===== src/rtl/digger_pkg.sv =====
// rtl/digger_pkg.sv - shared widths, arbiter state encoding and tile codes for the digger game logic
package digger_pkg;

   localparam int TILE_W = 4;
   localparam int MAP_AW = 8;

   typedef enum logic [1:0] {
      ARB_IDLE  = 2'd0,
      ARB_ISSUE = 2'd1,
      ARB_WAIT  = 2'd2,
      ARB_ACK   = 2'd3
   } arb_state_e;

   // Tile-map codes written by the requesters
   localparam logic [TILE_W-1:0] TILE_EMPTY = 4'h0;
   localparam logic [TILE_W-1:0] TILE_DIRT  = 4'h1;
   localparam logic [TILE_W-1:0] TILE_GEM   = 4'h2;
   localparam logic [TILE_W-1:0] TILE_BAG   = 4'h3;

endpackage


===== src/rtl/vgaram_arbiter_rr_pick.sv =====
// rtl/vgaram_arbiter_rr_pick.sv - combinational round-robin picker, searching from last+1 modulo NREQ
module rr_pick #(
   parameter  int NREQ = 4,
   localparam int IW   = (NREQ > 1) ? $clog2(NREQ) : 1
) (
   input  logic [NREQ-1:0] req,
   input  logic [IW-1:0]   last,
   output logic [NREQ-1:0] grant,
   output logic [IW-1:0]   idx
);

   function automatic logic [IW-1:0] wrap_inc(input logic [IW-1:0] p);
      if (p == IW'(NREQ - 1)) begin
         return '0;
      end
      return p + 1'b1;
   endfunction

   logic [IW-1:0] pos;
   logic          found;

   always_comb begin
      grant = '0;
      idx   = last;
      found = 1'b0;
      pos   = last;
      for (int k = 0; k < NREQ; k++) begin
         pos = wrap_inc(pos);
         if (!found && req[pos]) begin
            found      = 1'b1;
            grant[pos] = 1'b1;
            idx        = pos;
         end
      end
   end

endmodule


===== src/rtl/vgaram_arbiter.sv =====
// rtl/vgaram_arbiter.sv - round-robin arbiter running atomic read/write transactions on the tile-map RAM port
module vgaram_arbiter
   import digger_pkg::*;
#(
   parameter int NREQ   = 4,
   parameter int RD_LAT = 1
) (
   input  logic                     clk100m,
   input  logic                     rst,
   input  logic [NREQ-1:0]          req,
   input  logic [NREQ-1:0]          req_we,
   input  logic [NREQ*MAP_AW-1:0]   req_addr,
   input  logic [NREQ*TILE_W-1:0]   req_wdata,
   output logic [NREQ-1:0]          ack,
   output logic [TILE_W-1:0]        rdata,
   output logic                     busy,
   output logic                     vgaram_we,
   output logic [MAP_AW-1:0]        vgaram_addra,
   output logic [TILE_W-1:0]        vgaram_dina,
   input  logic [TILE_W-1:0]        vgaram_douta
);

   localparam int            IW       = (NREQ > 1) ? $clog2(NREQ) : 1;
   localparam logic [IW-1:0] LAST_RST = IW'(NREQ - 1);
   localparam logic [1:0]    CNT_INIT = 2'(RD_LAT - 1);

   arb_state_e          state_q, state_d;
   logic [IW-1:0]       last_q, last_d;
   logic [NREQ-1:0]     gnt_q, gnt_d;
   logic                op_we_q, op_we_d;
   logic [MAP_AW-1:0]   op_addr_q, op_addr_d;
   logic [TILE_W-1:0]   op_wdata_q, op_wdata_d;
   logic [1:0]          cnt_q, cnt_d;
   logic [NREQ-1:0]     ack_q, ack_d;
   logic [TILE_W-1:0]   rdata_q, rdata_d;
   logic                busy_q, busy_d;
   logic                ram_we_q, ram_we_d;
   logic [MAP_AW-1:0]   ram_addr_q, ram_addr_d;
   logic [TILE_W-1:0]   ram_dina_q, ram_dina_d;

   logic [NREQ-1:0]     pick_grant;
   logic [IW-1:0]       pick_idx;
   logic                sel_we;
   logic [MAP_AW-1:0]   sel_addr;
   logic [TILE_W-1:0]   sel_wdata;

   rr_pick #(
      .NREQ (NREQ)
   ) u_pick (
      .req   (req),
      .last  (last_q),
      .grant (pick_grant),
      .idx   (pick_idx)
   );

   // One-hot mux of the winning requester's operation
   always_comb begin
      sel_we    = 1'b0;
      sel_addr  = '0;
      sel_wdata = '0;
      for (int i = 0; i < NREQ; i++) begin
         if (pick_grant[i]) begin
            sel_we    = req_we[i];
            sel_addr  = req_addr[i*MAP_AW +: MAP_AW];
            sel_wdata = req_wdata[i*TILE_W +: TILE_W];
         end
      end
   end

   // RAM-side outputs are registered from the current state, so they trail it by one
   // cycle; the ACK state therefore lines up with the RD_LAT-th read data cycle.
   always_comb begin
      state_d    = state_q;
      last_d     = last_q;
      gnt_d      = gnt_q;
      op_we_d    = op_we_q;
      op_addr_d  = op_addr_q;
      op_wdata_d = op_wdata_q;
      cnt_d      = cnt_q;
      ack_d      = '0;
      rdata_d    = rdata_q;
      ram_we_d   = 1'b0;
      ram_addr_d = ram_addr_q;
      ram_dina_d = ram_dina_q;

      unique case (state_q)
         ARB_IDLE: begin
            if (|req) begin
               gnt_d      = pick_grant;
               last_d     = pick_idx;
               op_we_d    = sel_we;
               op_addr_d  = sel_addr;
               op_wdata_d = sel_wdata;
               state_d    = ARB_ISSUE;
            end
         end
         ARB_ISSUE: begin
            ram_addr_d = op_addr_q;
            ram_dina_d = op_wdata_q;
            ram_we_d   = op_we_q;
            if (op_we_q) begin
               state_d = ARB_ACK;
            end else begin
               cnt_d   = CNT_INIT;
               state_d = ARB_WAIT;
            end
         end
         ARB_WAIT: begin
            if (cnt_q == 2'd0) begin
               state_d = ARB_ACK;
            end else begin
               cnt_d = cnt_q - 2'd1;
            end
         end
         ARB_ACK: begin
            ack_d = gnt_q;
            if (!op_we_q) begin
               rdata_d = vgaram_douta;
            end
            state_d = ARB_IDLE;
         end
         default: begin
            state_d = ARB_IDLE;
         end
      endcase

      busy_d = (state_d != ARB_IDLE);
   end

   always_ff @(posedge clk100m) begin
      if (rst) begin
         state_q    <= ARB_IDLE;
         last_q     <= LAST_RST;
         gnt_q      <= '0;
         op_we_q    <= 1'b0;
         op_addr_q  <= '0;
         op_wdata_q <= '0;
         cnt_q      <= 2'd0;
         ack_q      <= '0;
         rdata_q    <= '0;
         busy_q     <= 1'b0;
         ram_we_q   <= 1'b0;
         ram_addr_q <= '0;
         ram_dina_q <= '0;
      end else begin
         state_q    <= state_d;
         last_q     <= last_d;
         gnt_q      <= gnt_d;
         op_we_q    <= op_we_d;
         op_addr_q  <= op_addr_d;
         op_wdata_q <= op_wdata_d;
         cnt_q      <= cnt_d;
         ack_q      <= ack_d;
         rdata_q    <= rdata_d;
         busy_q     <= busy_d;
         ram_we_q   <= ram_we_d;
         ram_addr_q <= ram_addr_d;
         ram_dina_q <= ram_dina_d;
      end
   end

   assign ack          = ack_q;
   assign rdata        = rdata_q;
   assign busy         = busy_q;
   assign vgaram_we    = ram_we_q;
   assign vgaram_addra = ram_addr_q;
   assign vgaram_dina  = ram_dina_q;

endmodule


===== config.mk =====
export PLATFORM = asap7
export DESIGN_NAME = vgaram_arbiter
export DESIGN_NICKNAME = d
export VERILOG_FILES = /design/src/rtl/digger_pkg.sv /design/src/rtl/vgaram_arbiter_rr_pick.sv /design/src/rtl/vgaram_arbiter.sv
export SDC_FILE = /design/constraint.sdc
export NUM_CORES = 1
export LEC_CHECK = 0
export ABC_CLOCK_PERIOD_IN_PS = 190
export BUFFER_PORTS_ARGS = -buffer_cell BUFx2_ASAP7_75t_R
export CAP_MARGIN = 20
export CORE_MARGIN = 1
export CORE_UTILIZATION = 47
export CORNER = BC
export DETAILED_ROUTE_END_ITERATION = 10
export GPL_TIMING_DRIVEN = 0
export PLACE_DENSITY = 0.89
export SYNTH_ARGS = -nofsm -noshare
export SYNTH_HDL_FRONTEND = slang
export SYNTH_SLANG_ARGS = --single-unit

===== constraint.sdc =====
# times in ps, capacitances in fF
create_clock -name clk100m -period 190 [get_ports clk100m]
set_input_delay 38 -clock clk100m [delete_from_list [all_inputs] [get_ports clk100m]]
set_output_delay 38 -clock clk100m [all_outputs]
set_load 2 [all_outputs]

===== asap7_excerpts/config.mk =====
# Excerpt of asap7/config.mk
# The design's config.mk overrides what is set with ?=.
export DONT_USE_CELLS          = *x1p*_ASAP7* *xp*_ASAP7*
export DONT_USE_CELLS          += SDF* ICG*
export PLACE_DENSITY ?= 0.60
export MIN_ROUTING_LAYER       ?= M2
export MIN_CLK_ROUTING_LAYER   ?= M4
export MAX_ROUTING_LAYER       ?= M7

===== asap7_excerpts/tech.lef =====
# Excerpt of asap7/lef/asap7_tech_1x_201209.lef
LAYER M2
  TYPE ROUTING ;
  DIRECTION HORIZONTAL ;
  WIDTH 0.018 ;
  PITCH 0.045 0.036 ;
END M2
LAYER M3
  TYPE ROUTING ;
  DIRECTION VERTICAL ;
  PITCH 0.036 ;
  WIDTH 0.018 ;
END M3
LAYER M4
  TYPE ROUTING ;
  DIRECTION HORIZONTAL ;
  PITCH 0.048 ;
  WIDTH 0.024 ;
END M4
LAYER M5
  TYPE ROUTING ;
  DIRECTION VERTICAL ;
  PITCH 0.048 ;
  WIDTH 0.024 ;
END M5
LAYER M6
  TYPE ROUTING ;
  DIRECTION HORIZONTAL ;
  PITCH 0.064 ;
  WIDTH 0.032 ;
END M6
LAYER M7
  TYPE ROUTING ;
  DIRECTION VERTICAL ;
  PITCH 0.064 ;
  WIDTH 0.032 ;
  TYPE ROUTING ;
  DIRECTION VERTICAL ;
END M7
# Excerpt of asap7/lef/asap7sc7p5t_28_R_1x_220121a.lef
SITE asap7sc7p5t
  CLASS CORE ;
  SIZE 0.054 BY 0.270 ;
END asap7sc7p5t

===== asap7_excerpts/setRC.tcl =====
# Excerpt of asap7/setRC.tcl
# kohm/um and fF/um, for estimates until the routed wires are extracted.
set_layer_rc -layer M2 -resistance 4.62311E-02 -capacitance 1.84542E-01
set_layer_rc -layer M3 -resistance 3.63251E-02 -capacitance 1.53955E-01
set_layer_rc -layer M4 -resistance 2.03083E-02 -capacitance 1.89434E-01
set_layer_rc -layer M5 -resistance 1.93005E-02 -capacitance 1.71593E-01
set_layer_rc -layer M6 -resistance 1.18619E-02 -capacitance 1.76146E-01
set_layer_rc -layer M7 -resistance 1.25311E-02 -capacitance 1.47030E-01
set_wire_rc -signal -resistance 3.23151E-02 -capacitance 1.73323E-01
set_wire_rc -clock -resistance 5.13971E-02 -capacitance 1.44549E-01

===== asap7_excerpts/cells.lib =====
/* An excerpt, not the whole library; the values are those that the flow read. Cells: for some kinds
   of gate, the type with the most instances after synthesis (run 1). Some cells of the worst setup
   path after layout (run 1) are included. Delay tables are given for some arcs of that path, cut to
   the rows and columns near its slews and loads. Where several tables fit an arc's edges, the
   slowest sets its delay; tables that set no delay on this path are left out. Units and nominal
   conditions, the same in each file, are given once. Everything else is left out. */
/* asap7/lib/NLDM/asap7sc7p5t_INVBUF_RVT_FF_nldm_220122.lib.gz */
library (asap7sc7p5t_INVBUF_RVT_FF_nldm_211120) {
  delay_model : table_lookup;
  capacitive_load_unit (1,ff);
  leakage_power_unit : "1pW";
  time_unit : "1ps";
  voltage_unit : "1V";
  nom_temperature : 0;
  nom_voltage : 0.77;
  operating_conditions (PVT_0P77V_0C) {
    process : 1;
    temperature : 0;
    voltage : 0.77;
  }
  lu_table_template (delay_template_7x7_x1) {
    variable_1 : input_net_transition;
    variable_2 : total_output_net_capacitance;
  }
  cell (BUFx6f_ASAP7_75t_R) {
    area : 0.1458;
    pin (Y) {
      direction : output;
      function : "A";
      timing () {
        related_pin : "A";
        timing_sense : positive_unate;
        timing_type : combinational;
        cell_fall (delay_template_7x7_x1) {
          index_1 ("20, 40");
          index_2 ("5.76, 11.52");
          values ( \
            "18.0847, 20.795", \
            "22.59, 25.426" \
          );
        }
      }
    }
    pin (A) {
      direction : input;
      capacitance : 1.33316;
    }
  }
  cell (INVx1_ASAP7_75t_R) {
    area : 0.04374;
    leakage_power () {
      value : 32.6162;
    }
    pin (Y) {
      direction : output;
      function : "!A";
    }
    pin (A) {
      direction : input;
      capacitance : 0.683716;
    }
  }
}
/* asap7/lib/NLDM/asap7sc7p5t_OA_RVT_FF_nldm_211120.lib.gz */
library (asap7sc7p5t_OA_RVT_FF_nldm_211120) {
  lu_table_template (delay_template_7x7_x1) {
    variable_1 : input_net_transition;
    variable_2 : total_output_net_capacitance;
  }
  cell (OA211x2_ASAP7_75t_R) {
    area : 0.11664;
    leakage_power () {
      value : 109.87;
    }
    pin (Y) {
      direction : output;
      function : "(A1 * B * C) + (A2 * B * C)";
      timing () {
        related_pin : "B";
        timing_sense : positive_unate;
        timing_type : combinational;
        when : "(A1 * A2 * C)";
        cell_fall (delay_template_7x7_x1) {
          index_1 ("10, 20");
          index_2 ("2.88, 5.76, 11.52");
          values ( \
            "30.0301, 34.6137, 42.2793", \
            "33.1619, 37.7473, 45.4664" \
          );
        }
      }
      timing () {
        related_pin : "C";
        timing_sense : positive_unate;
        timing_type : combinational;
        when : "(A1 * A2 * B)";
        cell_fall (delay_template_7x7_x1) {
          index_1 ("10, 20");
          index_2 ("1.44, 2.88");
          values ( \
            "28.6706, 31.5883", \
            "31.9513, 34.8739" \
          );
        }
      }
    }
    pin (A1) {
      direction : input;
      capacitance : 0.541166;
    }
    pin (A2) {
      direction : input;
      capacitance : 0.570419;
    }
    pin (B) {
      direction : input;
      capacitance : 0.437017;
    }
    pin (C) {
      direction : input;
      capacitance : 0.447261;
    }
  }
}
/* asap7/lib/NLDM/asap7sc7p5t_SIMPLE_RVT_FF_nldm_211120.lib.gz */
library (asap7sc7p5t_SIMPLE_RVT_FF_nldm_250407) {
  lu_table_template (delay_template_7x7) {
    variable_1 : input_net_transition;
    variable_2 : total_output_net_capacitance;
  }
  cell (NAND2x1_ASAP7_75t_R) {
    area : 0.08748;
    cell_leakage_power : 73.0228;
    leakage_power () {
      value : 73.0228;
    }
    pin (Y) {
      direction : output;
      function : "(!A) + (!B)";
    }
    pin (A) {
      direction : input;
      capacitance : 1.07898;
    }
    pin (B) {
      direction : input;
      capacitance : 1.08055;
    }
  }
  cell (OR3x2_ASAP7_75t_R) {
    area : 0.10206;
    pin (Y) {
      direction : output;
      function : "(A) + (B) + (C)";
      timing () {
        related_pin : "B";
        timing_sense : positive_unate;
        timing_type : combinational;
        cell_fall (delay_template_7x7) {
          index_1 ("5, 10, 20");
          index_2 ("1.44, 2.88");
          values ( \
            "23.9023, 26.8267", \
            "24.965, 27.8852", \
            "27.2098, 30.1221" \
          );
        }
      }
    }
    pin (A) {
      direction : input;
      capacitance : 0.654571;
    }
    pin (B) {
      direction : input;
      capacitance : 0.613134;
    }
    pin (C) {
      direction : input;
      capacitance : 0.643408;
    }
  }
}
/* asap7/lib/NLDM/asap7sc7p5t_SEQ_RVT_FF_nldm_220123.lib */
library (asap7sc7p5t_SEQ_RVT_FF_nldm_220123) {
  lu_table_template (delay_template_7x7) {
    variable_1 : input_net_transition;
    variable_2 : total_output_net_capacitance;
  }
  cell (DFFHQNx1_ASAP7_75t_R) {
    area : 0.2916;
    leakage_power () {
      value : 150.698;
    }
    pin (QN) {
      direction : output;
      function : "IQN";
    }
    pin (CLK) {
      direction : input;
      capacitance : 0.52201;
    }
    pin (D) {
      direction : input;
      capacitance : 0.62135;
    }
    ff (IQN,IQNN) {
      clocked_on : "CLK";
      next_state : "!D";
    }
  }
  cell (DFFHQNx2_ASAP7_75t_R) {
    area : 0.30618;
    pin (QN) {
      direction : output;
      function : "IQN";
      timing () {
        related_pin : "CLK";
        timing_sense : non_unate;
        timing_type : rising_edge;
        cell_fall (delay_template_7x7) {
          index_1 ("20, 40");
          index_2 ("2.88, 5.76");
          values ( \
            "48.2708, 54.794", \
            "52.2227, 58.7419" \
          );
        }
      }
    }
    pin (CLK) {
      direction : input;
      capacitance : 0.521959;
    }
    pin (D) {
      direction : input;
      capacitance : 0.621553;
    }
    ff (IQN,IQNN) {
      clocked_on : "CLK";
      next_state : "!D";
    }
  }
}

; Cells and area after synthesis (run 1), for the excerpt's cell types
[synth_cells_by_type]
columns = cell_type, n, total_area_um2
row1 = DFFHQNx1, 45, 13.122
row2 = INVx1, 39, 1.706
row3 = OA211x2, 28, 3.266
row4 = NAND2x1, 26, 2.274
row5 = BUFx6f, 5, 0.729
row6 = OR3x2, 1, 0.102
row7 = other types (20), 116, 12.101
row8 = all cells, 260, 33.301

; Worst setup path after layout (run 1), arc by arc
; Extracted parasitics: loads include the wires, and delays are computed at the effective capacitance, not at the whole load.
[layout_launch]
kind = flip-flop to flip-flop
launch_clk_at_ps = 40.0
[layout_arcs]
columns = cell_type, pins, edges, input_wire_delay_ps, input_slew_ps, load_cap_fF, arc_delay_ps, t_out_ps
row1 = DFFHQNx2, CLK->QN, rise->fall, 0.0, 31.0, 4.42, 53.6, 93.6
row2 = BUFx6f, A->Y, fall->fall, 0.8, 26.6, 9.25, 20.8, 115.2
row3 = OR5x1, B->Y, fall->fall, 0.8, 12.8, 0.53, 28.3, 144.3
row4 = OA211x2, B->Y, fall->fall, 0.0, 10.0, 3.57, 31.0, 175.3
row5 = OA211x2, C->Y, fall->fall, 0.3, 16.9, 0.67, 29.4, 205.0
row6 = OR3x2, B->Y, fall->fall, 0.0, 9.2, 0.69, 23.3, 228.4
[layout_path_end]
arrival_ps = 228.4
required_ps = 230.8
setup_slack_ps = 2.4

==> flow_summary_export.csv, run 1 <==
group,metric,value,unit
cts,cts_made_buffers,5,
placed_design,place_inst,398,
route,first_pass_iters,3,
worst_setup_path,setup.worst_path.end_class,"register",
worst_setup_path,r2r-end,"last_q[1]",
worst_setup_path,worst_ep_required_time,231,ps
cts,cts_root_buf,"BUFx2",
power,power,1.250,mW
cts,clkLatencyLatePin,41,ps
die,start_util,49.12,%
worst_setup_path,endpoint,"last_q[1]",
timing,worst_pin_slew,53.34,ps
logic_synthesis,seq_area_frac_synth,39.40,%
die,design.core.area,67.80,um2
worst_setup_path,cp_cell_sequence,"BUFx6f > OR5x1 > OA211x2 > OA211x2 > OR3x2",
worst_setup_path,reg2reg_depth,5,
cts,tritoncts,"done",
worst_setup_path,r2r_start,"last_q[0]",
timing,fin_crit,187.6,ps
worst_setup_path,timing.critical_path.depth,5,
cells_and_area,final_cell_mix,"93 x BUFx2, 44 x DFFHQNx1, 39 x INVx1",
timing,setup_ws,2.382,ps
grt,busiest_layer,"M2",
cts,clk_pin_slew,31,ps
route,remaining_drc_errors,0,
outcome,outcome,"complete, no violations",
logic_synthesis,syn_area,33.30,um2
timing,clock.fmax,5330,MHz
worst_setup_path,worstSetupPathType,"reg -> reg",
logic_synthesis,synth_fp_nets,322,
cells_and_area,final-seq-area,13.14,um2
worst_setup_path,startpoint_type,"register",
placed_design,place_congestion,0.5439,
route,drtAntennaViolNets,0,
route,via_per_inst,6.714,
cells_and_area,final_nets,410,
logic_synthesis,ys_types,26,
grt,grt_max_degree,15,
worst_setup_path,reg2reg_setup_slack,2,ps
grt,use_m4,3.695,%
cells_and_area,multi_input_area,16.74,um2
grt,grt_pass1_vias,2708,
grt,m3_usage,15.43,%
worst_setup_path,slowest_delay,54,ps
timing,finalCritPeriodShare,98.75,%
power,ir_worst_vdd,7477,uV
die,die-area,108.5,um2
placed_design,preCtsSetupSlack,-9.342,ps
timing,final.setup_skew,3.633,ps
cells_and_area,final_common_cell,"BUFx2",
timing,rsz0062_at_grt,"false",
cts,cts.htree.levels,2,
worst_hold_path,hp-class,"in -> reg",
die,die_y,10.42,um
route,wl_per_cell,1.807,um
cells_and_area,area_growth,25.92,%
logic_synthesis,synth.ff_latch_count,45,
worst_setup_path,cp_slowest_cell,"DFFHQNx2",
timing,drv_slew,0,
route,wl,739,um
route,num_vias,2746,
timing,finalHoldViolCount,0,
timing,slew_headroom,83.33,%
timing,hold_ws,10.05,ps
logic_synthesis,avgSynthCellArea,0.1281,um2
cts,clk_path_buf_depth,2,
logic_synthesis,synthSimpleGateAreaFrac,15.37,%
logic_synthesis,synth_comb_area_leader,"compound AO/OA/AOI/OAI gates",
worst_setup_path,critPathLaunch,"last_q[0]",
grt,grt_usage,7.955,%
worst_setup_path,path_buf_inv,1,
worst_setup_path,path_delay_family,"compound AO/OA/AOI/OAI gates",
die,die_w,10.42,um
route,drt_iter0_drc,55,
logic_synthesis,synth_compound_area_share,34.54,%
die,row_count,30,
placed_design,place_hpwl,572.5,um
cts,cts.sinks,45,
cells_and_area,diodes,0,
placed_design,port_buffers,78,
power,power_density,29810,nW/um2
die,io_pins,84,
grt,grt_pass1_wl,1145,um
cts,holdBufCountCts,0,
worst_setup_path,crit_fanout,10,
grt,grtUsagem2,15.64,%
cells_and_area,drive_above_1_share,53.01,%
worst_setup_path,critPathArrivalTime,228,ps
flow_run,cap_violations,0,
logic_synthesis,synthCells,260,
grt,grt_overflow_total,0,
timing,finalSetupViolCount,0,
logic_synthesis,synth_xor_xnor_area_share,0,%
cells_and_area,finalNonFillerCells,409,
logic_synthesis,synthAdderAreaFrac,0,%
logic_synthesis,yosysWarnings,1,
cells_and_area,fillers,335,
power,p_leak,24.80,nW
worst_setup_path,cpMostUsedCell,"OA211x2",
## routing by layer
metal / part of all wire (%) / up-vias / routed length [um]
M4: 11 / 54 / 80
M6: 0 / 0 / 0
M5: 8.5 / 0 / 63
M1: - / 1091 / -
M3: 46 / 177 / 337
M7: 0 / - / 0
M2: 35 / 1424 / 257
## synthesized netlist by cell type
cell type	count	share of area [%]
DFFHQNx1	45	39
INVx1	39	5.1
OA211x2	28	9.8
NAND2x1	26	6.8
AO21x1	25	6.6
OA21x2	22	6.7
AO222x2	13	6.8
BUFx2	11	2.4
NOR2x1	8	2.1
AND2x2	7	1.8
OR3x1	6	1.6
BUFx6f	5	2.2
AND3x1	3	0.79
AOI21x1	3	1.1
BUFx3	3	0.79
OAI21x1	3	1.1
AO221x1	2	0.88
OR2x2	2	0.53
OR4x1	2	0.61
AO32x1	1	0.35
AOI221x1	1	0.61
INVx2	1	0.18
NOR2x2	1	0.44
OA31x2	1	0.66
OR3x2	1	0.31
OR5x1	1	0.35
## how the worst min path moves through the flow
stage / endpoint / depth (start not counted) / slack [ps] / from
6_report: cnt_q[0] / 2 / 10 / rst
5_1_grt: cnt_q[0] / 2 / 9 / rst
4_1_cts: cnt_q[0] / 2 / 9 / rst
3_5_place_dp: ack[3] / 1 / 39 / gnt_q[3]
3_3_place_gp: ack[0] / 1 / 38 / gnt_q[0]
2_1_floorplan: ack[0] / 1 / 36 / gnt_q[0]
## where the power goes
part,switching (mW),internal (mW),leakage [nW]
Sequential,0.0396,0.468,7.26
Combinational,0.249,0.282,16.9
Clock,0.122,0.0892,0.614
## state kept, by name, indices dropped and copies added, names as in the netlist
name / cells
op_addr_q: 8
vgaram_addra: 8
ack: 4
gnt_q: 4
op_wdata_q: 4
rdata: 4
vgaram_dina: 4
cnt_q: 2
last_q: 2
state_q: 2
busy: 1
op_we_q: 1
vgaram_we: 1
## logic make-up after synthesis
family / count (synthesis)
AND/OR/NAND/NOR: 57
flip-flops: 45
buffers and inverters: 59
AO/OA/AOI/OAI: 99
## final cells by class
class,instances,share of cell area [%]
Inverter,40,4.207
Clock buffer,7,1.704
Clock inverter,1,0.2434
Buffer,18,4.242
Timing Repair Buffer,81,14.19
Tap cell,60,4.172
Sequential cell,45,31.33
Multi-Input combinational cell,157,39.92
## stage by stage
stage / util (%) / instance area, um2 / setup TNS, ps
after floorplan: - / 33.30 / 0
after global placement: 60.09 / 40.74 / -70.88
after detailed placement: 60.09 / 40.74 / -87.29
after CTS: 61.70 / 41.83 / -0.2505
after global routing: 61.85 / 41.93 / 0
final: 61.85 / 41.93 / 0
## what timing repair did
item / 4_1_cts / 5_1_grt
setup buffers: 3 / 0
pin swaps: 1 / 1
resized for setup: 1 / 4
endpoints found under the setup margin: 14 / 9
cloned: 0 / 1
No activity file was read; power rests on OpenSTA's default activity.
==> run 2: changes to the inputs <==
--- a/config.mk
+++ b/config.mk
@@ -5,15 +5,15 @@
 export SDC_FILE = /design/constraint.sdc
 export NUM_CORES = 1
 export LEC_CHECK = 0
-export ABC_CLOCK_PERIOD_IN_PS = 190
+export ABC_CLOCK_PERIOD_IN_PS = 220
 export BUFFER_PORTS_ARGS = -buffer_cell BUFx2_ASAP7_75t_R
 export CAP_MARGIN = 20
 export CORE_MARGIN = 1
-export CORE_UTILIZATION = 47
+export CORE_UTILIZATION = 55
 export CORNER = BC
 export DETAILED_ROUTE_END_ITERATION = 10
 export GPL_TIMING_DRIVEN = 0
-export PLACE_DENSITY = 0.89
+export PLACE_DENSITY = 0.95
 export SYNTH_ARGS = -nofsm -noshare
 export SYNTH_HDL_FRONTEND = slang
 export SYNTH_SLANG_ARGS = --single-unit
==> constraint.sdc (replaced) <==
# times in ps, capacitances in fF
create_clock -name clk100m -period 220 [get_ports clk100m]
set_input_delay 44 -clock clk100m [delete_from_list [all_inputs] [get_ports clk100m]]
set_output_delay 44 -clock clk100m [all_outputs]
set_load 2 [all_outputs]
==> flow_summary_export.csv, run 2 (same netlist as run 1, synthesis figures left out) <==
group,metric,value,unit
die,row_count,28,
outcome,outcome,"complete, no violations",
worst_setup_path,cp_cell_sequence,"BUFx3 > AO21x1 > AO21x1 > AOI21x1 > BUFx2 > AO21x1 > OA211x2",
die,design.core.area,58.38,um2
cts,cts_made_buffers,5,
worst_setup_path,critPathArrivalTime,234,ps
cts,clk_pin_slew,27,ps
worst_setup_path,worstSetupPathType,"reg -> reg",
worst_hold_path,whs_path_depth,2,
cells_and_area,final_cell_mix,"95 x BUFx2, 45 x DFFHQNx1, 39 x INVx1",
cells_and_area,finalNonFillerCells,402,
cells_and_area,diodes,0,
placed_design,place_hpwl,553.2,um
timing,fin_crit,201.2,ps
timing,finalHoldViolCount,0,
cts,clk_path_buf_depth,2,
cells_and_area,final_common_cell,"BUFx2",
cts,cts.sinks,45,
die,die_y,9.781,um
cts,cts_root_buf,"BUFx2",
flow_run,cap_violations,0,
route,drtAntennaViolNets,0,
timing,worst_pin_slew,53.48,ps
route,num_vias,2687,
placed_design,port_buffers,78,
grt,grt_max_degree,14,
worst_setup_path,reg2reg_depth,7,
timing,clock.fmax,4970,MHz
cells_and_area,area_growth,23.86,%
cells_and_area,stdcell_area,41.25,um2
placed_design,placed_cell_area,40.62,um2
route,via_per_inst,6.684,
route,wl_per_cell,1.731,um
timing,finalSetupViolCount,0,
timing,hold_ws,15.97,ps
grt,grt_pass1_wl,1154,um
worst_setup_path,setup.worst_path.end_class,"register",
cts,holdBufCountCts,0,
timing,rsz0062_at_grt,"false",
die,die-area,95.67,um2
power,power,1.030,mW
route,drt_iter0_drc,94,
placed_design,place_inst,394,
cells_and_area,drive_above_1_share,52.31,%
timing,finalCritPeriodShare,91.45,%
grt,grt_overflow_total,0,
die,io_pins,84,
timing,setup_ws,18.81,ps
cts,cts_resized,0,
route,first_pass_iters,2,
die,die_w,9.781,um
worst_hold_path,hp-class,"in -> reg",
cts,tritoncts,"done",
cts,cts.htree.levels,2,
placed_design,preCtsSetupSlack,19.99,ps
worst_setup_path,slowest_delay,51,ps
grt,grt_usage,9.128,%
placed_design,place_congestion,0.5415,
cells_and_area,final_nets,407,
worst_setup_path,startpoint_type,"register",
timing,final.setup_skew,4.069,ps
route,wl,696,um
grt,grt_pass1_vias,2594,
worst_setup_path,worst_ep_required_time,253,ps
worst_setup_path,cp_slowest_cell,"DFFHQNx1",
worst_setup_path,cpMostUsedCell,"AO21x1",
power,ir_worst_vdd,5539,uV
cts,cts_setup_buffers,0,
timing,setup_tns,0,ps
timing,drv_slew,0,
timing,slew_headroom,83.29,%
route,remaining_drc_errors,0,
power,p_leak,24.26,nW
power,power_density,24970,nW/um2
die,start_util,57.04,%
cts,clkLatencyLatePin,40,ps
worst_setup_path,crit_fanout,10,
cells_and_area,final_core_util,70.65,%
## run 2: cell count changes in the layout (fill, tap and decap cells not counted), sizes merged
cell,delta
OA211,-1
BUF,-2
## run 2: worst paths after layout
check / start / end / slack, ps
hold / removal: rst / cnt_q[0] / 16
setup / recovery: last_q[1] / op_addr_q[3] / 19
setup reg to reg: last_q[1] / op_addr_q[3] / 19
hold reg to reg: gnt_q[0] / ack[0] / 36
## run 2: layer usage
metal	GRT usage [%]	vias to the layer above	wire length, um
M7	0	-	0
M6	0	0	0
M2	19.40	1347	241
M3	18.00	195	334
M1	-	1082	-
M5	5.197	2	58
M4	2.053	61	62
## run 2: layout make-up
| type | count | area (um2) |
|---|---|---|
| Buffer | 19 | 1.793 |
| Clock buffer | 7 | 0.5540 |
| Clock inverter | 1 | 0.07290 |
| Fill cell | 310 | 17.13 |
| Inverter | 40 | 1.764 |
| Multi-Input combinational cell | 156 | 16.62 |
| Sequential cell | 45 | 13.12 |
| Tap cell | 56 | 1.633 |
| Timing Repair Buffer | 78 | 5.686 |
## run 2: critical path: cells and delay by family (launching register included)
family	cells	cell delay, ps
compound gates	5	86
buf+inv	2	55
flops	1	51
## run 2: report_power, final
part / switching, mW / internal, mW
Clock: 0.0989 / 0.0501
Combinational: 0.207 / 0.234
Sequential: 0.0362 / 0.404
Total: 0.342 / 0.688
